File: src/rtl/muldiv_iter.sv
// Iterative RV64M/RV32M multiply/divide unit: shift-add multiplier, radix-2 restoring divider.
// One request in flight; the response is held until accepted or the operation is killed.
//
// state | meaning
// ------+---------------------------------------------------------------
// IDLE  | ready for a request; operands are prepared on acceptance
// MUL   | shift-add iterations, MUL_UNROLL multiplier bits per cycle
// DIV   | restoring divide iterations, one quotient bit per cycle
// DONE  | registered result presented until resp_ready (or kill)

module muldiv_iter #(
    parameter int XLEN       = 64,
    parameter int MUL_UNROLL = 4,
    parameter int EARLY_OUT  = 1
) (
    input  logic            clk,
    input  logic            rst,
    input  logic            req_valid,
    output logic            req_ready,
    input  logic [2:0]      req_op,
    input  logic            req_word,
    input  logic [XLEN-1:0] req_src1,
    input  logic [XLEN-1:0] req_src2,
    input  logic            kill,
    output logic            resp_valid,
    input  logic            resp_ready,
    output logic [XLEN-1:0] resp_data,
    output logic            busy
);

    localparam int PW = 2 * XLEN;
    localparam int CW = $clog2(XLEN + 1);

    localparam logic [CW-1:0] N_DIV_X = CW'(XLEN);
    localparam logic [CW-1:0] N_DIV_W = CW'(32);
    localparam logic [CW-1:0] N_MUL_X = CW'(XLEN / MUL_UNROLL);
    localparam logic [CW-1:0] N_MUL_W = CW'(32 / MUL_UNROLL);
    localparam logic [CW-1:0] CNT_ONE = CW'(1);

    typedef enum logic [1:0] {
        S_IDLE,
        S_MUL,
        S_DIV,
        S_DONE
    } state_t;

    // Reduce to the low 32 bits and sign/zero-extend when word is set.
    function automatic logic [XLEN-1:0] fit_w(input logic [XLEN-1:0] v,
                                              input logic word,
                                              input logic sgn);
        logic [XLEN-1:0] r;
        r = v;
        if (word) begin
            for (int i = 32; i < XLEN; i++) begin
                r[i] = sgn & v[31];
            end
        end
        return r;
    endfunction

    state_t state_q, state_d;

    logic [2:0]      op_q;
    logic            word_q;
    logic            neg_q;
    logic            neg_r;
    logic [CW-1:0]   cnt_q;
    logic [PW-1:0]   prod_q;
    logic [PW-1:0]   mcand_q;
    logic [XLEN-1:0] mplier_q;
    logic [XLEN-1:0] quo_q;
    logic [XLEN-1:0] rem_q;
    logic [XLEN-1:0] dvsr_q;
    logic [XLEN-1:0] resp_data_q;

    logic accept;

    // Request-side operand preparation
    logic            word_in;
    logic            sgn1_in;
    logic            sgn2_in;
    logic [XLEN-1:0] a_ext;
    logic [XLEN-1:0] b_ext;
    logic            neg1_in;
    logic            neg2_in;
    logic [XLEN-1:0] mag1_in;
    logic [XLEN-1:0] mag2_in;
    logic [XLEN-1:0] min_w;
    logic            b_zero;
    logic            ovf_in;
    logic            early_in;
    logic [XLEN-1:0] early_res;
    logic            neg_q_in;
    logic            neg_r_in;
    logic [CW-1:0]   cnt_in;

    always_comb begin
        word_in   = (XLEN == 64) && req_word;
        sgn1_in   = (req_op == 3'd1) || (req_op == 3'd2) || (req_op == 3'd4) || (req_op == 3'd6);
        sgn2_in   = (req_op == 3'd1) || (req_op == 3'd4) || (req_op == 3'd6);
        a_ext     = fit_w(req_src1, word_in, sgn1_in);
        b_ext     = fit_w(req_src2, word_in, sgn2_in);
        neg1_in   = sgn1_in & a_ext[XLEN-1];
        neg2_in   = sgn2_in & b_ext[XLEN-1];
        mag1_in   = neg1_in ? -a_ext : a_ext;
        mag2_in   = neg2_in ? -b_ext : b_ext;
        min_w     = word_in ? ({XLEN{1'b1}} << 31) : ({XLEN{1'b1}} << (XLEN - 1));
        b_zero    = (b_ext == '0);
        ovf_in    = sgn1_in && sgn2_in && (a_ext == min_w) && (b_ext == '1);
        early_in  = (EARLY_OUT != 0) && req_op[2] && (b_zero || ovf_in);

        early_res = '0;
        if (b_zero) begin
            early_res = req_op[1] ? fit_w(req_src1, word_in, 1'b1) : '1;
        end else if (ovf_in) begin
            early_res = req_op[1] ? '0 : fit_w(req_src1, word_in, 1'b1);
        end

        // A zero divisor must yield all-ones regardless of dividend sign.
        neg_q_in = 1'b0;
        if ((req_op == 3'd1) || (req_op == 3'd2)) begin
            neg_q_in = neg1_in ^ neg2_in;
        end else if (req_op == 3'd4) begin
            neg_q_in = (neg1_in ^ neg2_in) & ~b_zero;
        end
        neg_r_in = (req_op == 3'd6) & neg1_in;

        if (req_op[2]) begin
            cnt_in = word_in ? N_DIV_W : N_DIV_X;
        end else begin
            cnt_in = word_in ? N_MUL_W : N_MUL_X;
        end
    end

    // Multiply step and result selection
    logic [PW-1:0]   prod_step;
    logic [PW-1:0]   prod_fin;
    logic [XLEN-1:0] mul_hi;
    logic [XLEN-1:0] mul_res;

    always_comb begin
        prod_step = prod_q;
        for (int i = 0; i < MUL_UNROLL; i++) begin
            if (mplier_q[i]) begin
                prod_step = prod_step + (mcand_q << i);
            end
        end
        prod_fin = neg_q ? -prod_step : prod_step;
        mul_hi   = prod_fin[PW-1:XLEN];
        if (word_q) begin
            mul_hi[31:0] = prod_fin[63:32];
        end
        mul_res = fit_w((op_q == 3'd0) ? prod_fin[XLEN-1:0] : mul_hi, word_q, 1'b1);
    end

    // Restoring divide step; a W-form dividend sits in the low 32 bits of quo_q.
    logic            quo_msb;
    logic [XLEN:0]   rem_sh;
    logic            rem_ge;
    logic [XLEN-1:0] rem_step;
    logic [XLEN-1:0] quo_step;
    logic [XLEN-1:0] quo_fin;
    logic [XLEN-1:0] rem_fin;
    logic [XLEN-1:0] div_res;

    always_comb begin
        quo_msb  = word_q ? quo_q[31] : quo_q[XLEN-1];
        rem_sh   = {rem_q, quo_msb};
        rem_ge   = rem_sh >= {1'b0, dvsr_q};
        rem_step = rem_ge ? (rem_sh[XLEN-1:0] - dvsr_q) : rem_sh[XLEN-1:0];
        quo_step = {quo_q[XLEN-2:0], rem_ge};
        quo_fin  = neg_q ? -quo_step : quo_step;
        rem_fin  = neg_r ? -rem_step : rem_step;
        div_res  = fit_w(op_q[1] ? rem_fin : quo_fin, word_q, 1'b1);
    end

    always_ff @(posedge clk or posedge rst) begin
        if (rst) begin
            state_q <= S_IDLE;
        end else begin
            state_q <= state_d;
        end
    end

    always_comb begin
        state_d    = state_q;
        accept     = 1'b0;
        req_ready  = (state_q == S_IDLE);
        resp_valid = (state_q == S_DONE);
        busy       = (state_q != S_IDLE);
        case (state_q)
            S_IDLE: begin
                if (req_valid) begin
                    accept = 1'b1;
                    if (early_in) begin
                        state_d = S_DONE;
                    end else begin
                        state_d = req_op[2] ? S_DIV : S_MUL;
                    end
                end
            end
            S_MUL, S_DIV: begin
                if (kill) begin
                    state_d = S_IDLE;
                end else if (cnt_q == CNT_ONE) begin
                    state_d = S_DONE;
                end
            end
            S_DONE: begin
                if (kill || resp_ready) begin
                    state_d = S_IDLE;
                end
            end
            default: state_d = S_IDLE;
        endcase
    end

    always_ff @(posedge clk or posedge rst) begin
        if (rst) begin
            op_q        <= '0;
            word_q      <= 1'b0;
            neg_q       <= 1'b0;
            neg_r       <= 1'b0;
            cnt_q       <= '0;
            prod_q      <= '0;
            mcand_q     <= '0;
            mplier_q    <= '0;
            quo_q       <= '0;
            rem_q       <= '0;
            dvsr_q      <= '0;
            resp_data_q <= '0;
        end else begin
            if (accept) begin
                op_q     <= req_op;
                word_q   <= word_in;
                neg_q    <= neg_q_in;
                neg_r    <= neg_r_in;
                cnt_q    <= cnt_in;
                prod_q   <= '0;
                mcand_q  <= {{XLEN{1'b0}}, mag1_in};
                mplier_q <= mag2_in;
                quo_q    <= mag1_in;
                rem_q    <= '0;
                dvsr_q   <= mag2_in;
                if (early_in) begin
                    resp_data_q <= early_res;
                end
            end
            if ((state_q == S_MUL) && !kill) begin
                prod_q   <= prod_step;
                mcand_q  <= mcand_q << MUL_UNROLL;
                mplier_q <= mplier_q >> MUL_UNROLL;
                cnt_q    <= cnt_q - CNT_ONE;
                if (cnt_q == CNT_ONE) begin
                    resp_data_q <= mul_res;
                end
            end
            if ((state_q == S_DIV) && !kill) begin
                quo_q <= quo_step;
                rem_q <= rem_step;
                cnt_q <= cnt_q - CNT_ONE;
                if (cnt_q == CNT_ONE) begin
                    resp_data_q <= div_res;
                end
            end
        end
    end

    assign resp_data = resp_data_q;

endmodule
File: config.mk
export PLATFORM = asap7
export DESIGN_NAME = muldiv_iter
export DESIGN_NICKNAME = d
export VERILOG_FILES = /design/src/rtl/muldiv_iter.sv
export SDC_FILE = /design/constraint.sdc
export NUM_CORES = 2
export LEC_CHECK = 0
export BUFFER_PORTS_ARGS = -buffer_cell BUFx4_ASAP7_75t_R
export CAP_MARGIN = 10
export CORE_UTILIZATION = 50
export CORNER = TC
export CTS_CLUSTER_DIAMETER = 8
export DETAILED_ROUTE_END_ITERATION = 8
export PLACE_DENSITY_LB_ADDON = 0.05
export SYNTH_ARGS = -nofsm -noshare
export SYNTH_HDL_FRONTEND = slang
export SYNTH_SLANG_ARGS = --single-unit
File: constraint.sdc
# times in ps, capacitances in fF
create_clock -name clk -period 3670 [get_ports clk]
set_input_delay 734 -clock clk [delete_from_list [all_inputs] [get_ports clk]]
set_output_delay 734 -clock clk [all_outputs]
set_load 1 [all_outputs]
# After elaboration in Yosys (flattened, before gate mapping)
# Index checks and enable logic that the tools add are counted.
[classes] addsub=11 magnitude_cmp=1 n_eq_ne=13 muxes=57 bitwise_logic=8 reduce_logical=23
[op_table] operator="$mux W64" count=23
[op_table] operator="$mux W128" count=9
[op_table] operator="$add A128 B128 Y128" count=4
[op_table] operator="$neg A64 Y64" count=4
[op_table] operator="$mux W32" count=6
[op_table] operator="$neg A128 Y128" count=1
[op_table] operator="$ge A65 B64 Y1" count=1
[op_table] operator="$eq A64 B64 Y1" count=1
[op_table] operator="$eq A64 B64 Y1 const B" count=1
[op_table] operator="$logic_not A64 Y1" count=1
[op_table] operator="$sub A64 B64 Y64" count=1
[op_table] operator="$mux W63" count=1
[op_table] operator="$mux W7" count=5
[op_table] operator="$mux W2" count=6
[op_table] operator="$eq A7 B1 Y1 const B" count=1
[op_table] operator="$logic_or A1 B1 Y1" count=7
[op_table] operator="$sub A7 B1 Y7 const B" count=1
[op_table] operator="$and A1 B1 Y1" count=6
[op_table] operator="$eq A3 B3 Y1 const B" count=2
[op_table] operator="$logic_and A1 B1 Y1" count=6
[op_table] operator="$pmux W2 S3" count=1
[op_table] operator="$reduce_bool A2 Y1" count=3
[op_table] operator="$mux W1" count=5
[op_table] operator="$mux W5" count=1
[op_table] operator="15 further kinds" count=16
[totals] register_bits=591 out_inout_bits=67 elab_cells=126

# Logic depth before layout (Yosys ltp)
[logic_depth] depth_word=17 ltp_mapped=55 depth_no_buf=50

# Least setup slack after synthesis
# Ideal clock, no wire load.
[synth_timing] path_type="input -> register" startpoint="in req_src2[2]" endpoint="reg resp_data_q[48] (netlist: resp_data[48])" setup_time_ps=19.2 arrival_ps=1925.6 path_slack_ps=1725.2 cell_stages=35 path_buffers=2 path_cell_list="OR3x1 OR2x2 OR3x1 OR3x1 OR3x1 OR3x1 OR2x2 OR3x1 OR2x2 OR3x1 OR3x1 OR3x1 OR3x1 OR3x1 OR3x1 OR3x1 OR3x1 OR3x1 NOR2x1 NAND3x1 AO21x1 OR3x1 OR3x1 OR3x1 OR3x1 OR4x1 OR3x1 OA21x2 OR3x1 AO21x1 BUFx2 BUFx2 OAI21x1 AND3x1 AO21x1"
[synth_between] elab_chain_cells=10
[synth_lines] element="from (decl)" line_no="23" rtl="input logic [XLEN-1:0] req_src2,"
[synth_lines] element="$eq A64 B64 Y1" line_no="109" rtl="ovf_in = sgn1_in && sgn2_in && (a_ext == min_w) && (b_ext == '1);"
[synth_lines] element="$logic_and A1 B1 Y1" line_no="109"
[synth_lines] element="$mux W64 or $logic_or A1 B1 Y1 (tied branches)" line_no="115, 110"
[synth_lines] element="$mux W64 or $logic_and A1 B1 Y1 (tied branches)" line_no="113, 110"
[synth_lines] element="$mux W64 (*)" line_no="245" rtl="if (early_in) begin"
[synth_lines] element="$mux W64 (*)" line_no="233" rtl="if (accept) begin"
[synth_lines] element="$mux W64" line_no="254" rtl="if (cnt_q == CNT_ONE) begin"
[synth_lines] element="$mux W64 (*)" line_no="249" rtl="if ((state_q == S_MUL) && !kill) begin"
[synth_lines] element="$mux W64" line_no="262" rtl="if (cnt_q == CNT_ONE) begin"
[synth_lines] element="$mux W64 (*)" line_no="258" rtl="if ((state_q == S_DIV) && !kill) begin"
[synth_lines] element="to (signal assigned)" line_no="246" rtl="resp_data_q <= early_res;"
[synth_lines] element="to (signal assigned)" line_no="255" rtl="resp_data_q <= mul_res;"
[synth_lines] element="to (signal assigned)" line_no="263" rtl="resp_data_q <= div_res;"
[synth_lines] element="to (decl)" line_no="74" rtl="logic [XLEN-1:0] resp_data_q;"
# Every way passes the cells marked *; elsewhere a longest branch is shown, timed or not.
# A chain may end at the register's enable or synchronous reset.

# Worst setup path after layout
[layout_timing] startpoint="reg mcand_q[1]" endpoint="reg resp_data_q[45] (netlist: resp_data[45])"
[layout_between] elab_chain_cells=17
[layout_lines] element="from (decl)" line_no="69" rtl="logic [PW-1:0] mcand_q;"
[layout_lines] element="from (signal assigned)" line_no="240" rtl="mcand_q <= {{XLEN{1'b0}}, mag1_in};"
[layout_lines] element="from (signal assigned)" line_no="251" rtl="mcand_q <= mcand_q << MUL_UNROLL;"
[layout_lines] element="$add A128 B128 Y128" line_no="145" rtl="prod_step = prod_step + (mcand_q << i);"
[layout_lines] element="$mux W128" line_no="144" rtl="if (mplier_q[i]) begin"
[layout_lines] element="$add A128 B128 Y128" line_no="145"
[layout_lines] element="$mux W128" line_no="144"
[layout_lines] element="$add A128 B128 Y128" line_no="145"
[layout_lines] element="$mux W128" line_no="144"
[layout_lines] element="$add A128 B128 Y128" line_no="145"
[layout_lines] element="$mux W128 (*)" line_no="144"
[layout_lines] element="$neg A128 Y128" line_no="148" rtl="prod_fin = neg_q ? -prod_step : prod_step;"
[layout_lines] element="$mux W128 (*)" line_no="148"
[layout_lines] element="$mux W32" line_no="150" rtl="if (word_q) begin"
[layout_lines] element="$mux W64 (*)" line_no="153" rtl="mul_res = fit_w((op_q == 3'd0) ? prod_fin[XLEN-1:0] : mul_hi, word_q, 1'b1);"
[layout_lines] element="$mux W32 (*)" line_no="53" rtl="if (word) begin"
[layout_lines] element="$mux W64 (*)" line_no="254"
[layout_lines] element="$mux W64 (*)" line_no="249"
[layout_lines] element="$mux W64" line_no="262"
[layout_lines] element="$mux W64 (*)" line_no="258"
# Marks and branches as above.

==> results.md <==
Pwr:
- For this design the static power due to leakage is 1669 nW.
- Across the VDD grid, the largest voltage drop is 1.333 mV.
- The total power consumption of the routed design is about 5.1 mW.
- In this run the power density over the cells is 2668 nW/µm².

Place:
- At the end of routability-driven placement, the weighted congestion stood at roughly 0.7.
- The worst setup slack before clock tree synthesis is approximately 1500 ps.
- Detailed placement ended at an HPWL of approximately 57,000 µm.
- After detailed placement, the design holds a cell count of approximately 16k.
- The total of buffers placed on input and output ports is 203.

Clock tree:
- The clock passes through at most 3 buffers.
- The H-tree depth is 3.
- The later pin in the worst-skew pair is clocked with a latency of 115 ps.
- The clock slew at the register clock pins of the worst setup and hold paths is 15 ps.
- After clock tree synthesis, the flow added hold-fix buffers numbering 0.
- The post-CTS repair timing setup buffer count is 0.
- The clock drives 591 sinks.
- The post-cts sizing count is 0.
- TritonCTS created 78 clock buffers.
- Clock tree synthesis selected as its root buffer the cell BUFx16f_ASAP7_75t_R.
- TritonCTS built the clock tree.

Route:
- The first routing iteration left 4,749 violations.
- In the routed design, unresolved DRC markers number 0.
- The routed wire length on M3 is 33,490 µm.
- After detailed routing, the average wire length per cell comes to 4.218 µm.
- The total length of routed wires is 69,720 µm.
- The detail route stage leaves a number of antenna-violating nets equal to 0.
- The routed length on M2 is 23,830 µm.
- Dividing the detail-routed via count by the number of cells gives about 10.
- The final route contains 169.2k vias.
- For this run, the detailed router's first-pass iteration total came to 8.
- Wire segments on M4 add up to ~8900 µm in the final route.

Cells and area:
- The library cells used most frequently in the layout, excluding fill and tap cells, are AO21x1_ASAP7_75t_R (1,423), XNOR2x2_ASAP7_75t_R (1,154), AND2x2_ASAP7_75t_R (1,151), NAND2x1_ASAP7_75t_R (1,122), OA21x2_ASAP7_75t_R (772).
- For this run, the post-layout net count is ~16k.
- The total inserted antenna cells is 0.
- The post-route non-filler standard cell count is 16.53k.
- The share of cells above drive strength 1 is around 36%.
- Leaving out fill and tap cells, the most frequent cell in the layout is AO21x1_ASAP7_75t_R.
- The synthesis-to-finish area growth is 2.898%.

Global route:
- The global-route wire length before repair is 94,370 µm.
- The via count of the first global-routing pass is 135.8k.
- After global routing the overflow that remains totals 0.
- The pin count of the biggest net entering global routing is 148.
- The total routing resource utilization after global routing is 19.82%.

Logic synthesis:
- The total of warnings raised by yosys is 1.
- The area of the mapped netlist is 1873 µm².
- The share of flip-flops with an asynchronous set or reset after synthesis is 100.0%.
- In the synthesized netlist, the number of instances is ~16k.
- The number of distinct library cells after synthesis is 57.
- A synthesized cell averages 0.1187 µm².
- The sequential area share after synthesis is 11.96%.
- The number of register bits inferred by synthesis is 591.
- The most used flip-flop cell after synthesis is DFFASRHQNx1_ASAP7_75t_R.

Worst setup path:
- The data arrival at the endpoint of the critical path is 2338 ps.
- The largest fanout on the critical path is 29.
- The start-to-end type of the worst setup path is flop to flop.
- The nature of the critical path startpoint is a flop.
- On the worst path, the slowest cell contributes a delay of 116 ps.
- STA classifies the critical path endpoint as a flop.
- The slowest stage of the critical path is the DFFASRHQNx1_ASAP7_75t_R cell.
- The endpoint required time on the critical path is 3755 ps.

Floorplanning:
- The overall die height is ~63 µm.
- From left edge to right edge, the die measures 63.20 µm.
- The initial core utilization is 50.21%.
- In this run the count of I/O pins placed on the die edge is 204.
- The total die area is 3994 µm².
- The floorplan has 226 rows.
- The core region area is 3730 µm².

Timing:
- The number of pins with negative max-slew slack in the final report is 31.
- The total negative slack is 0 ps.
- The minimum clock period after layout is 2253 ps.
- The relative max-transition margin is -5.706%.
- The maximum clock frequency is 0.4439 GHz.
- The worst path meets setup with 1417 ps of slack.
- Setup repair after global routing left no endpoint under its margin.
- The clock skew is 18.92 ps.
- The count of endpoints failing hold in the final timing report is 0.
- The final count of negative-setup-slack endpoints is 0.
- The slew at the pin closest to its max-slew limit is between 300 and 400 ps.
- The share of the clock period used by the worst path after layout is 61.38%.

Status:
- The checks that failed: slew limit.
- The run finished, with violations left.

Min path:
- The min-delay analysis places its worst path in the category flop to flop.

Run:
- The tool flagged a number of max-cap violations equal to 0.
per-stage QoR:
stage / cell area (µm²) / hold WS, ps / utilization, %
floorplan: 1899 / 55.27 / -
global placement: 1879 / 56.76 / 50.37
detailed placement: 1879 / 56.94 / 50.37
CTS: 1927 / 56.61 / 51.66
global route: 1927 / 56.89 / 51.66
finish: 1927 / 56.91 / 51.66
where the power goes:
group	internal [mW]	leakage [nW]	switching, mW	total, mW
Sequential	0.263	94.7	0.130	0.394
Combinational	1.88	1510	2.51	4.39
Clock	0.232	68.6	0.124	0.357
cell type report:
| type | count | area, µm² |
|---|---|---|
| Fill cell | 21370 | 1803 |
| Timing Repair Buffer | 399 | 39.21 |
| Sequential cell | 591 | 224.0 |
| Clock inverter | 53 | 12.83 |
| Tie cell | 591 | 25.85 |
| Inverter | 768 | 33.83 |
| Tap cell | 680 | 19.83 |
| Multi-Input combinational cell | 13360 | 1536 |
| Clock buffer | 88 | 35.50 |
routing by layer:
metal,vias up,global-route usage [%],share of wire (%)
M1,57880,-,-
M2,96220,44.22,34
M3,13580,40.29,48
M4,1432,5.992,13
M5,50,5.822,4.7
M6,15,0.1020,0.10
M7,-,0.2604,0.15
cells in the mapped netlist, types with 168 or more instances:
master / number / area share (%)
OR3x1_ASAP7_75t_R: 684 / 3.2
XOR2x2_ASAP7_75t_R: 307 / 2.6
AOI21x1_ASAP7_75t_R: 450 / 2.8
MAJx2_ASAP7_75t_R: 409 / 2.9
AO21x1_ASAP7_75t_R: 1424 / 6.7
AND3x1_ASAP7_75t_R: 712 / 3.3
NAND3x1_ASAP7_75t_R: 190 / 1.6
NOR2x1_ASAP7_75t_R: 489 / 2.3
OAI21x1_ASAP7_75t_R: 485 / 3.0
OR2x2_ASAP7_75t_R: 474 / 2.2
AND5x1_ASAP7_75t_R: 168 / 1.0
AND4x1_ASAP7_75t_R: 452 / 2.5
OA21x2_ASAP7_75t_R: 772 / 4.2
BUFx2_ASAP7_75t_R: 980 / 3.8
OAI22x1_ASAP7_75t_R: 261 / 2.0
AO221x1_ASAP7_75t_R: 331 / 2.6
AO22x1_ASAP7_75t_R: 178 / 1.2
OA211x2_ASAP7_75t_R: 377 / 2.3
XNOR2x2_ASAP7_75t_R: 1154 / 9.9
INVx1_ASAP7_75t_R: 768 / 1.8
DFFASRHQNx1_ASAP7_75t_R: 591 / 12
OR4x1_ASAP7_75t_R: 447 / 2.4
AND2x2_ASAP7_75t_R: 1151 / 5.4
NAND2x1_ASAP7_75t_R: 1122 / 5.2
path summary, 6_finish.rpt:
kind                            endpoint  cells after the start        from  slack, ps
setup reg to reg           resp_data[45]                     46  mcand_q[1]       1417
hold / removal                 rem_q[24]                      1   rem_q[24]         57
min in group asynchronous   mplier_q[63]                      2         rst        656
setup / recovery           resp_data[45]                     46  mcand_q[1]       1417
max in group asynchronous     prod_q[17]                      5         rst       2627
hold reg to reg                rem_q[24]                      1   rem_q[24]         57
worst max-delay path: cells and delay by family (launching register included):
| kind | cells | cell delay (ps) |
|---|---|---|
| compound gates | 22 | 995 |
| simple gates | 14 | 547 |
| xor+xnor | 6 | 279 |
| flops | 1 | 116 |
| fa+ha+maj | 2 | 113 |
| buf+inv | 2 | 110 |
registers in the layout (all words and copies together) (netlist names), 3 cells and up:
name and flops:
prod_q 128, mplier_q 64, op_q 3, quo_q 64, rem_q 64, cnt_q 7
resp_data 64, dvsr_q 64, mcand_q 128
kinds of logic (layout without fill, tap and decap cells):
family          after synthesis  count (layout)  synth area share, %
compound gates             5267            5267                34.85
xor+xnor                   1485            1485                12.74
fa+ha+maj                   414             414                2.920
buf+inv                    1821            1308                6.020
flops                       591             591                11.96
other cells                   1             591             0.002336
simple gates               6193            6193                31.51
Power figures use the tool's default switching activity.
